==> src/rtl/move_buffer_pkg.sv <==
// Shared constants for the move buffer: depth, field widths and packed record width.
package move_buffer_pkg;

  localparam int MOVE_BUFFER_BITS = 2;
  localparam int MOVE_DATA_W      = 64;

  // One record is {dir, duration, increment, incinc}.
  function automatic int move_rec_w(input int data_w);
    return 1 + 3 * data_w;
  endfunction

  localparam int MOVE_REC_W = move_rec_w(MOVE_DATA_W);

endpackage

==> src/rtl/move_ram.sv <==
// Register-based dual-port store for move records: synchronous write, asynchronous read.
// The clr port gives a one-cycle wipe of every entry.
module move_ram #(
  parameter int AW = 2,
  parameter int W  = 193
) (
  input  logic          clk,
  input  logic          clr,
  input  logic          we,
  input  logic [AW-1:0] waddr,
  input  logic [W-1:0]  wdata,
  input  logic [AW-1:0] raddr,
  output logic [W-1:0]  rdata
);

  logic [W-1:0] mem_q [2**AW];

  // NOTE: a memory is only worth clearing when it is built from flops; with a
  // small depth that is the case here, so a full wipe costs nothing extra.
  always_ff @(posedge clk) begin
    if (clr) begin
      for (int i = 0; i < 2**AW; i++) mem_q[i] <= '0;
    end else if (we) begin
      mem_q[waddr] <= wdata;
    end
  end

  assign rdata = mem_q[raddr];

endmodule

==> src/rtl/move_buffer.sv <==
// Show-ahead circular FIFO of move records between the SPI decoder and the DDA engine.
// Optional MOVE_BUFFER_OVERFLOW_EN adds a sticky overflow flag and a saturating drop counter.
module move_buffer
  import move_buffer_pkg::*;
#(
  parameter int DEPTH_BITS = MOVE_BUFFER_BITS,
  parameter int DATA_W     = MOVE_DATA_W
) (
  input  logic                  clk,
  input  logic                  resetn,
  input  logic                  wr_valid,
  output logic                  wr_ready,
  input  logic                  wr_dir,
  input  logic [DATA_W-1:0]     wr_duration,
  input  logic [DATA_W-1:0]     wr_increment,
  input  logic [DATA_W-1:0]     wr_incinc,
  output logic                  rd_valid,
  input  logic                  rd_ready,
  output logic                  rd_dir,
  output logic [DATA_W-1:0]     rd_duration,
  output logic [DATA_W-1:0]     rd_increment,
  output logic [DATA_W-1:0]     rd_incinc,
  input  logic                  flush,
  output logic [DEPTH_BITS:0]   count,
  output logic                  buffer_dtr
`ifdef MOVE_BUFFER_OVERFLOW_EN
  ,
  output logic                  overflow,
  output logic [7:0]            drop_count
`endif
);

  localparam int REC_W = move_rec_w(DATA_W);
  localparam logic [DEPTH_BITS:0] PTR_ONE = (DEPTH_BITS+1)'(1);

  // Pointers carry one extra wrap bit so full and empty are distinguishable.
  logic [DEPTH_BITS:0] wr_ptr_q, wr_ptr_d;
  logic [DEPTH_BITS:0] rd_ptr_q, rd_ptr_d;
  logic                full, empty, do_push, do_pop;
  logic [REC_W-1:0]    head;

  assign empty   = (wr_ptr_q == rd_ptr_q);
  assign full    = (wr_ptr_q[DEPTH_BITS-1:0] == rd_ptr_q[DEPTH_BITS-1:0]) &&
                   (wr_ptr_q[DEPTH_BITS] != rd_ptr_q[DEPTH_BITS]);
  assign do_push = wr_valid & ~full;
  assign do_pop  = rd_ready & ~empty;

  // NOTE: every always_comb output gets a default before any branch, so no
  // path leaves it unassigned and no latch is inferred.
  always_comb begin
    wr_ptr_d = wr_ptr_q;
    rd_ptr_d = rd_ptr_q;
    if (flush) begin
      wr_ptr_d = '0;
      rd_ptr_d = '0;
    end else begin
      if (do_push) wr_ptr_d = wr_ptr_q + PTR_ONE;
      if (do_pop)  rd_ptr_d = rd_ptr_q + PTR_ONE;
    end
  end

  // NOTE: sequential state uses non-blocking assignment so every flop samples
  // the pre-edge values regardless of statement order.
  always_ff @(posedge clk) begin
    if (!resetn) begin
      wr_ptr_q <= '0;
      rd_ptr_q <= '0;
    end else begin
      wr_ptr_q <= wr_ptr_d;
      rd_ptr_q <= rd_ptr_d;
    end
  end

  move_ram #(
    .AW (DEPTH_BITS),
    .W  (REC_W)
  ) u_ram (
    .clk   (clk),
    .clr   (~resetn),
    .we    (do_push & ~flush),
    .waddr (wr_ptr_q[DEPTH_BITS-1:0]),
    .wdata ({wr_dir, wr_duration, wr_increment, wr_incinc}),
    .raddr (rd_ptr_q[DEPTH_BITS-1:0]),
    .rdata (head)
  );

  assign {rd_dir, rd_duration, rd_increment, rd_incinc} = head;

  assign rd_valid   = ~empty;
  assign wr_ready   = ~full;
  assign buffer_dtr = ~full;
  assign count      = wr_ptr_q - rd_ptr_q;

`ifdef MOVE_BUFFER_OVERFLOW_EN
  logic       overflow_q, overflow_d;
  logic [7:0] drop_cnt_q, drop_cnt_d;

  always_comb begin
    overflow_d = overflow_q;
    drop_cnt_d = drop_cnt_q;
    if (flush) begin
      overflow_d = 1'b0;
      drop_cnt_d = '0;
    end else if (wr_valid && full) begin
      overflow_d = 1'b1;
      if (drop_cnt_q != 8'hFF) drop_cnt_d = drop_cnt_q + 8'd1;
    end
  end

  always_ff @(posedge clk) begin
    if (!resetn) begin
      overflow_q <= 1'b0;
      drop_cnt_q <= '0;
    end else begin
      overflow_q <= overflow_d;
      drop_cnt_q <= drop_cnt_d;
    end
  end

  assign overflow   = overflow_q;
  assign drop_count = drop_cnt_q;
`endif

endmodule

==> config.mk <==
export PLATFORM = asap7
export DESIGN_NAME = move_buffer
export DESIGN_NICKNAME = d
export VERILOG_FILES = /design/src/rtl/move_buffer_pkg.sv /design/src/rtl/move_ram.sv /design/src/rtl/move_buffer.sv
export SDC_FILE = /design/constraint.sdc
export NUM_CORES = 1
export LEC_CHECK = 0
export ABC_AREA = 0
export BUFFER_PORTS_ARGS = -buffer_cell BUFx4_ASAP7_75t_R
export CORE_MARGIN = 1
export CORE_UTILIZATION = 41
export CORNER = WC
export CTS_CLUSTER_DIAMETER = 8
export DETAILED_ROUTE_END_ITERATION = 7
export GPL_ROUTABILITY_DRIVEN = 0
export GPL_TIMING_DRIVEN = 0
export HOLD_SLACK_MARGIN = 2.0
export PLACE_DENSITY_LB_ADDON = 0.1
export RECOVER_POWER = 50
export SYNTH_ARGS = -nofsm -noshare
export SYNTH_HDL_FRONTEND = slang
export SYNTH_HIERARCHICAL = 1
export SYNTH_MINIMUM_KEEP_SIZE = 0
export SYNTH_SLANG_ARGS = --single-unit
==> constraint.sdc <==
# times in ps, capacitances in fF
create_clock -name clk -period 881 [get_ports clk]
set_input_delay 132.15 -clock clk [delete_from_list [all_inputs] [get_ports clk]]
set_output_delay 132.15 -clock clk [all_outputs]
set_load 1 [all_outputs]
== After elaboration in Yosys (flattened, before gate mapping) ==
Memory sizes are Yosys's and may differ from the RTL's. A register that Yosys moved wholly into a read port is not among the register bits.
Index checks and enable logic that the tools add are counted.

* $add $sub $neg: 3
* Equality and inequality tests: 3
* Muxes and demuxes: 9
* Bitwise operators: 7
* Reduce and logical (&&, ||, !) cells: 3

{| class="wikitable"
|+ Operators with widths
! operator !! number
|-
| two-way mux 193 bit || 1
|-
| OR reduction 193 bit || 1
|-
| adder 3 x 1 -> 3 bit, second input constant || 2
|-
| two-way mux 2 bit || 3
|-
| two-way mux 1 bit || 5
|-
| NOT 1 bit || 4
|-
| AND 1 bit || 3
|-
| equality test 3 bit || 1
|-
| subtractor 3 bit || 1
|-
| equality test 2 bit || 1
|-
| OR reduction 2 bit || 1
|-
| logical AND 1 bit || 1
|-
| inequality test 1 bit || 1
|}

* Register bits: 6
* Bits in writable memories: 772
* Bits of input ports: 198
* Output and inout port bits: 199
* Word-level logic and storage cells: 28
* Memories: 1

{| class="wikitable"
|+ Memory list
! name !! words !! width !! read ports !! clocked after Yosys merged registers in !! write ports !! RTL line !! text
|-
| u_ram.mem_q || 4 || 193 || 1 || 1 || 4 || move_ram.sv:16 || <nowiki>logic [W-1:0] mem_q [2**AW];</nowiki>
|}

== Logic depth before layout (Yosys ltp) ==
Gate-level depths: netlist (run 1).

* Depth after elaboration: 10
* Gate-level depth with buffers: 9
* Depth with buffers taken out: 6

== By module ==
The synthesis (run 1) kept the hierarchy.

{| class="wikitable"
|+ By module, submodules not included
! module !! times used !! cells an instance !! area an instance (µm²) !! seq. area each (µm²)
|-
| move_ram || 1 || 5221 || 624.068 || 225.115
|-
| move_buffer || 1 || 48 || 6.386 || 1.750
|}

== Least setup slack after synthesis (run 1) ==
OpenSTA, ideal clock, no wires.

* Path kind: register to output
* Start: register, netlist name rd_ptr_q[0]
* End: output rd_incinc[22]
* Arrival: 370.7 ps
* Data required time: 748.8 ps
* Setup slack: 378.1 ps
* Stages on the path, launching flop included: 7
* Buffers on the path: 2
* Path through: DFFHQNx1 -> INVx1 -> INVx1 -> BUFx2 -> BUFx2 -> OA211x2 -> AO21x1

{| class="wikitable"
|+ RTL lines
! item !! RTL line !! text
|-
| to (decl) || move_buffer.sv:22 || <nowiki>output logic [DATA_W-1:0] rd_incinc,</nowiki>
|}

==> results of run 1 <==
==> worst paths after layout <==
path	to	from	slack [ps]
max reg2reg	u_ram/mem_q[1][174]	wr_ptr_q[0]	161
max	rd_increment[1]	rd_ptr_q[1]	41
min reg2reg	u_ram/mem_q[3][110]	u_ram/mem_q[3][110]	94
min	rd_ptr_q[1]	flush	47
==> synthesized netlist by cell type (all sizes together) <==
master,count
OA21,1
OR5,193
AND5,193
AO31,1
DFFHQN,778
AO21,581
FA,1
OR3,390
AND3,6
AND2,2
OA31,2
INV,592
NAND2,389
XOR2,2
NOR2,389
OR2,387
OA211,194
BUF,580
OAI21,387
AOI21,1
XNOR2,6
NAND3,1
OR4,193
==> kinds of logic after synthesis <==
kind of cell | Yosys count
compound gates | 1167
fa+ha+maj | 1
xor+xnor | 8
buf+inv | 1172
flops | 778
simple gates | 2143
==> final cells by class <==
class	instances	area (sq um)	share of cell area, %
clock inverter	32	7.42	1.04
tap	361	10.5	1.47
multi-input combinational	3319	324	45.3
timing repair buffer	396	40.4	5.65
clock buffer	101	27.7	3.87
sequential	778	227	31.7
buffer	580	52.7	7.37
inverter	592	26.0	3.63
==> power breakdown <==
| part | switching, mW | internal [mW] |
|---|---|---|
| registers | 0.00853 | 0.849 |
| logic | 0.118 | 0.0963 |
| clock network | 0.378 | 0.539 |
| total | 0.505 | 1.48 |
==> layer usage <==
| layer | share of wire (%) | routed length, um | track usage, % | up-vias |
|---|---|---|---|---|
| M5 | 3.2 | 606 | 2.75 | 6 |
| M7 | 0.15 | 29 | 0.166 | - |
| M4 | 7.9 | 1490 | 3.00 | 387 |
| M6 | 0.0053 | 1 | 0 | 4 |
| M1 | - | - | - | 18900 |
| M3 | 47 | 8940 | 25.4 | 2674 |
| M2 | 41 | 7790 | 31.3 | 27700 |
==> critical path, stage by stage (launching register included) <==
cell                  delay, ps
DFFHQNx1_ASAP7_75t_R        115
INVx1_ASAP7_75t_R            62
BUFx4f_ASAP7_75t_R           51
BUFx2_ASAP7_75t_R            89
BUFx2_ASAP7_75t_R            79
AO21x1_ASAP7_75t_R           40
AO21x1_ASAP7_75t_R           57
BUFx4_ASAP7_75t_R            56
==> state kept, by name, indices dropped and copies added, names as in the netlist <==
name	flops
u_ram/mem_q	772
wr_ptr_q	3
rd_ptr_q	3
==> metrics by stage <==
stage               util [%]  power, mW
floorplan                  -       1.03
global placement        44.8       1.11
detailed placement      44.8       1.11
CTS                     47.1       2.01
global route            47.0       2.05
finish                  47.0       2.00
==> what timing repair did <==
action / in CTS / in global routing
setup endpoints to repair: 0 / 6
hold buffers: 0 / 0
gates resized for setup: 0 / 1
==> results_dict.tcl, run 1 <==
set metrics [dict create \
    floorplan.rows 144 \
    worst_hold_path_type "in2reg" \
    post-cts-setup-buffers 0 \
    cts_inserted_buffers 72 \
    place_inst 6026 \
    io-pin-count 397 \
    grt_setup_unrepaired "false" \
    worst_ir_drop_vdd_mv 1.58 \
    synth_compound_area_share_pct 19.2 \
    netlist_instances 5269 \
    timing.final.max_slew_violations 0 \
    finish.instance_area_sq_um 716 \
    die_area_sq_um 1700 \
    combinational_family_with_the_most_area_after_synthesis "simple AND/OR/NAND/NOR gates" \
    maxSlewHeadroom_pct 35.4 \
    layout-drive-gt1-share_pct 31.2 \
    synthDominantCellAreaShare_pct 36.0 \
    buffer_cell_driving_the_clock_tree_root "BUFx8_ASAP7_75t_R" \
    netlist_top_cells_area "DFFHQNx1_ASAP7_75t_R (36%), OAI21x1_ASAP7_75t_R (7.2%), AO21x1_ASAP7_75t_R (6.7%)" \
    cts_buffer_depth 3 \
    setup.worst_path.class "reg2out" \
    timing.hold.worst_path_depth 3 \
    layout_commonest_cell "DFFHQNx1_ASAP7_75t_R" \
    leakagePower_nw 11000 \
    num_antenna_cells 0 \
    placedInstanceArea_sq_um 681 \
    clk-insertion-delay-late_ps 149 \
    cts.clk_slew.worst_paths_ps 20 \
    finalHoldViolCount 0 \
    number_of_filler_cells_placed_in_the_layout 8280 \
    seq_area_frac_synth_pct 36.0 \
    globalRoute.totalOverflow 0 \
    htreeDepth 3 \
    largest_net_degree_at_the_start_of_global_routing 20 \
    layout_min_cycle_time_ps 840 \
    route.antenna.remaining_nets 0 \
    timing.critical_path.arrival_ps 708 \
    number_of_nets_in_the_final_layout 5938 \
    post-place-ws_ps 187 \
    portBuffers 396 \
    floorplan.core_area_sq_um 1520 \
    ys_seq_elements 778 \
    die_w_um 41.2 \
    clock.fmax_ghz 1.19 \
    yosys.cell_types.count 35 \
    synthesis.yosys.warnings 33 \
    mappedNetlistNets 5468 \
    place.detailed.hpwl_mm 13.7 \
    timing_worst_slew_pin_value_ps 207 \
    netlist.top_cell.by_area "DFFHQNx1_ASAP7_75t_R" \
    remaining_drc_errors 0 \
    worst-endpoint-required_ps 749 \
    mostFrequentLayoutCells "DFFHQNx1_ASAP7_75t_R (778), INVx1_ASAP7_75t_R (588), AO21x1_ASAP7_75t_R (481)" \
    cts_tree "done" \
    synthXorXnorAreaFrac_pct 0.206 \
    layoutNonFillerInstCount 6159 \
    worst-r2r-cell-count 9 \
    crit_fanout 10 \
    synthesized_area_per_cell_sq_um 0.120 \
    clock_sinks 778 \
    result_of_the_run "completed" \
    die_height_um 41.2 \
    global_route_wire_length_before_repair_mm 26.9 \
    cap_viol_max_count 0 \
    post_synth_instance_area_sq_um 630 \
    fin_worst_skew_ps 13.0 \
    detail_route.iter0.violations 1028 \
    finalWorstSetupSlack_ps 41.2 \
    layout-area-overhead-vs-synth_pct 13.5 \
    first_pass_iters 5 \
    cellPowerDensity_nw_per_um2 2790 \
    critPathLaunchType "flip-flop" \
    finalCritPeriodShare_pct 95.3 \
    grt_pass1_vias 44000 \
    route.detailed.wl_per_inst_um 3.06 \
    synthSimpleGateAreaFrac_pct 32.0 \
    vias 49700 \
    routed_via_density 8.07 \
    effective_utilization_at_floorplan_pct 41.4 \
    finalSetupViolCount 0 \
    worst_hold_slack_ps 47.3 \
    postRouteWirelength_mm 18.8 \
    total_routing_usage_gr_pct 12.8 \
    synth-adder-area-share_pct 0.0324 \
    finalSetupTns_ps 0 \
    setup.worst_path.end_class "output port" \
]
Power figures use the tool's default switching activity.
==> run 2: changes to the inputs <==
CORE_UTILIZATION = 36   (was 41)
==> run 2 against run 1 <==
Clock-buffer cell count rose by 7; core utilization fell by 5.4 points; clock skew rose by 5.1 ps; combinational power barely moved; clock power rose by 16%; non-clock buffer count did not move; largest power group unchanged; critical path depth rose by 1; first-iteration DRC count fell by 2.3%; worst hold slack got worse by 7.1 ps; sequential cell count did not move; wire length rose by 5.6%; largest cell class unchanged; highest routed layer is now M6; sequential power barely moved.
==> results_dict.tcl, run 2 (same netlist as run 1, synthesis figures left out) <==
set metrics [dict create \
    cts.clk_slew.worst_paths_ps 19 \
    route.antenna.remaining_nets 0 \
    worst_ir_drop_vdd_mv 1.47 \
    place.detailed.hpwl_mm 14.4 \
    layout_commonest_cell "DFFHQNx1_ASAP7_75t_R" \
    postRouteWirelength_mm 19.9 \
    finalHoldViolCount 0 \
    floorplan.rows 154 \
    grt_setup_unrepaired "false" \
    portBuffers 396 \
    effective_utilization_at_floorplan_pct 36.3 \
    mostFrequentLayoutCells "DFFHQNx1_ASAP7_75t_R (778), INVx1_ASAP7_75t_R (588), AO21x1_ASAP7_75t_R (481)" \
    detail_route.wirelength.m2_mm 8.42 \
    largest_register_ffs 772 \
    cap_viol_max_count 0 \
    post-place-ws_ps 179 \
    post-cts-setup-buffers 0 \
    die_area_sq_um 1920 \
    cts_hold_repair.buffers 0 \
    timing.final.max_slew_violations 0 \
    finalWorstSetupSlack_ps 37.7 \
    cellPowerDensity_nw_per_um2 2980 \
    timing_worst_slew_pin_value_ps 218 \
    finalSetupViolCount 0 \
    result_of_the_run "completed" \
    global_route_wire_length_before_repair_mm 28.0 \
    setup.worst_path.end_class "output port" \
    cts_tree "done" \
    layout_min_cycle_time_ps 843 \
    route.detailed.wl_per_inst_um 3.21 \
    detail_route.iter0.violations 1004 \
    globalRoute.totalOverflow 0 \
    gates_resized_cts_repair 1 \
    fin_worst_skew_ps 18.0 \
    cts_buffer_depth 3 \
    total_routing_usage_gr_pct 12.0 \
    grt_pass1_vias 44200 \
    m3_length_mm 9.27 \
    worst_hold_slack_ps 40.2 \
    cts_inserted_buffers 85 \
    clock.fmax_ghz 1.19 \
    die_height_um 43.8 \
    timing.critical_path.arrival_ps 711 \
    layout-drive-gt1-share_pct 31.5 \
    layout-area-overhead-vs-synth_pct 14.6 \
    die_w_um 43.8 \
    largest_registers "u_ram/mem_q (772), rd_ptr_q (3), wr_ptr_q (3)" \
    htreeDepth 3 \
    io-pin-count 397 \
    number_of_nets_in_the_final_layout 5951 \
    first_pass_iters 4 \
    sum_of_m4_wire_segment_lengths_after_detailed_routing_mm 1.52 \
    setup.worst_path.class "reg2out" \
    leakagePower_nw 11100 \
    worst_hold_path_type "in2reg" \
    maxSlewHeadroom_pct 31.9 \
    floorplan.core_area_sq_um 1740 \
    crit_fanout 10 \
    max_flop_register "u_ram/mem_q" \
    design_power_total_mw 2.15 \
    remaining_drc_errors 0 \
    finalSetupTns_ps 0 \
    buffer_cell_driving_the_clock_tree_root "BUFx8_ASAP7_75t_R" \
    num_antenna_cells 0 \
    clock_sinks 778 \
    critPathLaunchType "flip-flop" \
    worst-endpoint-required_ps 749 \
    routed_via_density 8.01 \
    clk-insertion-delay-late_ps 159 \
    largest_net_degree_at_the_start_of_global_routing 20 \
    vias 49700 \
    finalCritPeriodShare_pct 95.7 \
]
[run 2: final timing paths]
path / from / to / slack (ps) / cells past startpoint
max: rd_ptr_q[1] / rd_incinc[62] / 38 / 8
min: flush / rd_ptr_q[1] / 40 / 3
min reg2reg: u_ram/mem_q[3][117] / u_ram/mem_q[3][117] / 94 / 2
max reg2reg: wr_ptr_q[0] / u_ram/mem_q[1][187] / 151 / 9
[run 2: report_power, final]
part,total [mW],leakage (nW),internal [mW],switching [mW]
logic,0.225,8320,0.0964,0.120
clock network,1.07,808,0.646,0.420
registers,0.860,1980,0.849,0.00859
total,2.15,11100,1.59,0.549
[run 2: per-layer routing]
layer / part of all wire (%) / global-route usage (%) / vias up
M6: 0.035 / 0 / 0
M7: 0 / 0 / -
M5: 3.5 / 2.85 / 4
M2: 42 / 29.6 / 27800
M3: 47 / 23.4 / 2554
M4: 7.6 / 2.86 / 397
M1: - / - / 19000
[run 2: cell type report]
class,count,area (sq um)
plain buffers,580,52.9
clock inverters,51,8.92
flip-flops and latches,778,227
inverters,592,26.0
repair buffers,396,40.4
fillers,9174,1020
well taps,386,11.3
clock buffers,108,32.2
multi-input cells,3319,324
[run 2: through the flow]
stage	std cells	utilization, %	area (sq um)
after floorplan	5269	-	630
after global placement	6051	39.3	682
after detailed placement	6051	39.3	682
after CTS	6210	41.6	723
after global routing	6210	41.6	723
final	6210	41.6	723
[run 2: critical path, cell delays in order, from the launching register on]
cell	delay, ps
DFFHQNx1_ASAP7_75t_R	116
INVx1_ASAP7_75t_R	64
BUFx4f_ASAP7_75t_R	52
BUFx3_ASAP7_75t_R	63
BUFx3_ASAP7_75t_R	67
NOR2x1_ASAP7_75t_R	24
AO21x1_ASAP7_75t_R	41
AO21x1_ASAP7_75t_R	58
BUFx4_ASAP7_75t_R	57
==> run 3: changes to the inputs <==
--- a/config.mk
+++ b/config.mk
@@ -19,2 +19,3 @@
 export RECOVER_POWER = 50
+export REMOVE_ABC_BUFFERS = 1
 export SYNTH_ARGS = -nofsm -noshare
--- a/constraint.sdc
+++ b/constraint.sdc
@@ -4,2 +4,2 @@
 set_output_delay 132.15 -clock clk [all_outputs]
-set_load 1 [all_outputs]
+set_load 0.5 [all_outputs]
==> run 3 against run 2 <==
Worst hold slack better by 4.6 ps; core utilization is 0.27 points higher; sequential share of layout area decreased by 0.20 points; die area is the same; first-iteration DRC count is 19% lower; sequential cell count is the same; combinational power down 2%; largest cell class unchanged; critical endpoint is now u_ram/mem_q[2][114]; critical path type is now reg2reg.
==> results_dict.tcl, run 3 (same netlist as run 1, synthesis figures left out) <==
set metrics [dict create \
    largest_registers "u_ram/mem_q (772), rd_ptr_q (3), wr_ptr_q (3)" \
    slowest_stage "DFFHQNx2_ASAP7_75t_R" \
    die_height_um 43.8 \
    effective_utilization_at_floorplan_pct 36.3 \
    cts_hold_repair.buffers 0 \
    cts_buffer_depth 3 \
    max_flop_register "u_ram/mem_q" \
    finalHoldViolCount 0 \
    cts_inserted_buffers 82 \
    finalSetupTns_ps 0 \
    maxSlewHeadroom_pct 4.13 \
    crit_path_max_incr_delay_ps 106 \
    finalCritPeriodShare_pct 96.9 \
    timing_worst_slew_pin_value_ps 307 \
    route.antenna.remaining_nets 0 \
    timing.critical_path.arrival_ps 988 \
    largest_register_ffs 772 \
    crit_fanout 7 \
    layout-drive-gt1-share_pct 28.1 \
    die_area_sq_um 1920 \
    layout_min_cycle_time_ps 853 \
    worst_ir_drop_vdd_mv 1.28 \
    place.detailed.hpwl_mm 11.3 \
    m4_routing_resource_usage_after_global_routing_pct 2.74 \
    timing.final.max_slew_violations 0 \
    postRouteWirelength_mm 17.5 \
    remaining_drc_errors 0 \
    globalRoute.totalOverflow 0 \
    largest_net_degree_at_the_start_of_global_routing 83 \
    floorplan.rows 154 \
    clock.fmax_ghz 1.17 \
    cts.clk_slew.worst_paths_ps 20 \
    routed_via_density 8.05 \
    m3_grt_util_pct 20.0 \
    layout_commonest_cell "DFFHQNx1_ASAP7_75t_R" \
    setup.worst_path.class "reg2reg" \
    portBuffers 396 \
    critPathMostFrequentCell "BUFx2_ASAP7_75t_R" \
    die_w_um 43.8 \
    io-pin-count 397 \
    critPathBufInv 8 \
    number_of_filler_cells_placed_in_the_layout 8726 \
    cap_viol_max_count 0 \
    clk-insertion-delay-late_ps 154 \
    clock_sinks 778 \
    worst-endpoint-required_ps 1016 \
    result_of_the_run "completed" \
    mostFrequentLayoutCells "DFFHQNx1_ASAP7_75t_R (775), INVx1_ASAP7_75t_R (581), AO21x1_ASAP7_75t_R (481)" \
    floorplan.core_area_sq_um 1740 \
    route.detailed.wl_per_inst_um 2.95 \
    detail_route.iter0.violations 818 \
    htreeDepth 3 \
    worst_hold_slack_ps 44.8 \
    buffer_cell_driving_the_clock_tree_root "BUFx8_ASAP7_75t_R" \
    crit_chain "BUFx2 -> XNOR2x2 -> AO31x2 -> NOR2x1 -> BUFx6f -> AND3x1 -> BUFx2 -> BUFx2 -> BUFx2 -> BUFx2 -> BUFx2 -> BUFx4f -> OAI21x1" \
    critPathLaunchType "flip-flop" \
    num_antenna_cells 0 \
    groute.layer.m2.usage_pct 26.4 \
    setup.worst_path.end_class "flip-flop" \
    post-place-ws_ps 24.7 \
    grt_pass1_vias 42400 \
    gr-max-usage-layer "M2" \
    finalSetupViolCount 0 \
    leakagePower_nw 11700 \
    first_pass_iters 5 \
    cts_tree "done" \
    worst_hold_path_type "in2reg" \
    cellPowerDensity_nw_per_um2 2910 \
    global_route_wire_length_before_repair_mm 25.3 \
    total_routing_usage_gr_pct 10.5 \
    vias 47600 \
    finalWorstSetupSlack_ps 27.7 \
    number_of_nets_in_the_final_layout 5666 \
    layout-area-overhead-vs-synth_pct 15.4 \
    cp_top_family "buffers and inverters" \
    fin_worst_skew_ps 15.2 \
    fin_util_pct 41.9 \
]
run 3: worst register-to-register path, stage by stage (launching register included):
cell and delay [ps]:
DFFHQNx2_ASAP7_75t_R 106, BUFx2_ASAP7_75t_R 52, XNOR2x2_ASAP7_75t_R 60, AO31x2_ASAP7_75t_R 40
NOR2x1_ASAP7_75t_R 48, BUFx6f_ASAP7_75t_R 48, AND3x1_ASAP7_75t_R 74, BUFx2_ASAP7_75t_R 70
BUFx2_ASAP7_75t_R 71, BUFx2_ASAP7_75t_R 70, BUFx2_ASAP7_75t_R 64, BUFx2_ASAP7_75t_R 64
BUFx4f_ASAP7_75t_R 51, OAI21x1_ASAP7_75t_R 19
run 3: what timing repair did:
| action | 4_1_cts | 5_1_grt |
|---|---|---|
| pin swaps | 0 | 2 |
| setup endpoints to repair | 120 | 118 |
| gates cloned | 2 | 3 |
| setup buffers | 4 | 12 |
| resized for setup | 5 | 10 |
| endpoints found under the hold margin | 0 | 0 |
run 3: power by group:
part           internal [mW]  switching, mW
Sequential             0.849        0.00834
Clock                  0.629          0.407
Combinational          0.105          0.107
Total                   1.58          0.523
run 3: final timing paths:
check,slack [ps],depth (start not counted),endpoint,from
max,28,13,u_ram/mem_q[2][114],rd_ptr_q[1]
min,45,3,rd_ptr_q[1],flush
max reg2reg,28,13,u_ram/mem_q[2][114],rd_ptr_q[1]
min reg2reg,94,2,u_ram/mem_q[3][149],u_ram/mem_q[3][149]
run 3: layer usage:
metal	part of all wire, %	routed length, um
M6	0	0
M3	45	7910
M7	0	0
M4	8.2	1430
M5	3.1	541
M2	43	7580
run 3: area by class of cell:
type	instances	area [sq um]	share of cell area [%]
clock inverter	39	8.85	1.22
tap	386	11.3	1.55
inverter	592	26.8	3.69
multi-input combinational	3319	324	44.6
timing repair inverter	3	0.175	0.0241
clock buffer	112	32.1	4.41
sequential	778	227	31.2
timing repair buffer	691	97.2	13.4
run 3: per-stage QoR:
step           total power, mW  cell area (sq um)  cells
3_5_place_dp              1.11                689   5748
5_1_grt                   2.17                727   5920
6_report                  2.12                727   5920
3_3_place_gp              1.12                629   5471
2_1_floorplan             1.03                577   4689
4_1_cts                   2.13                731   5905
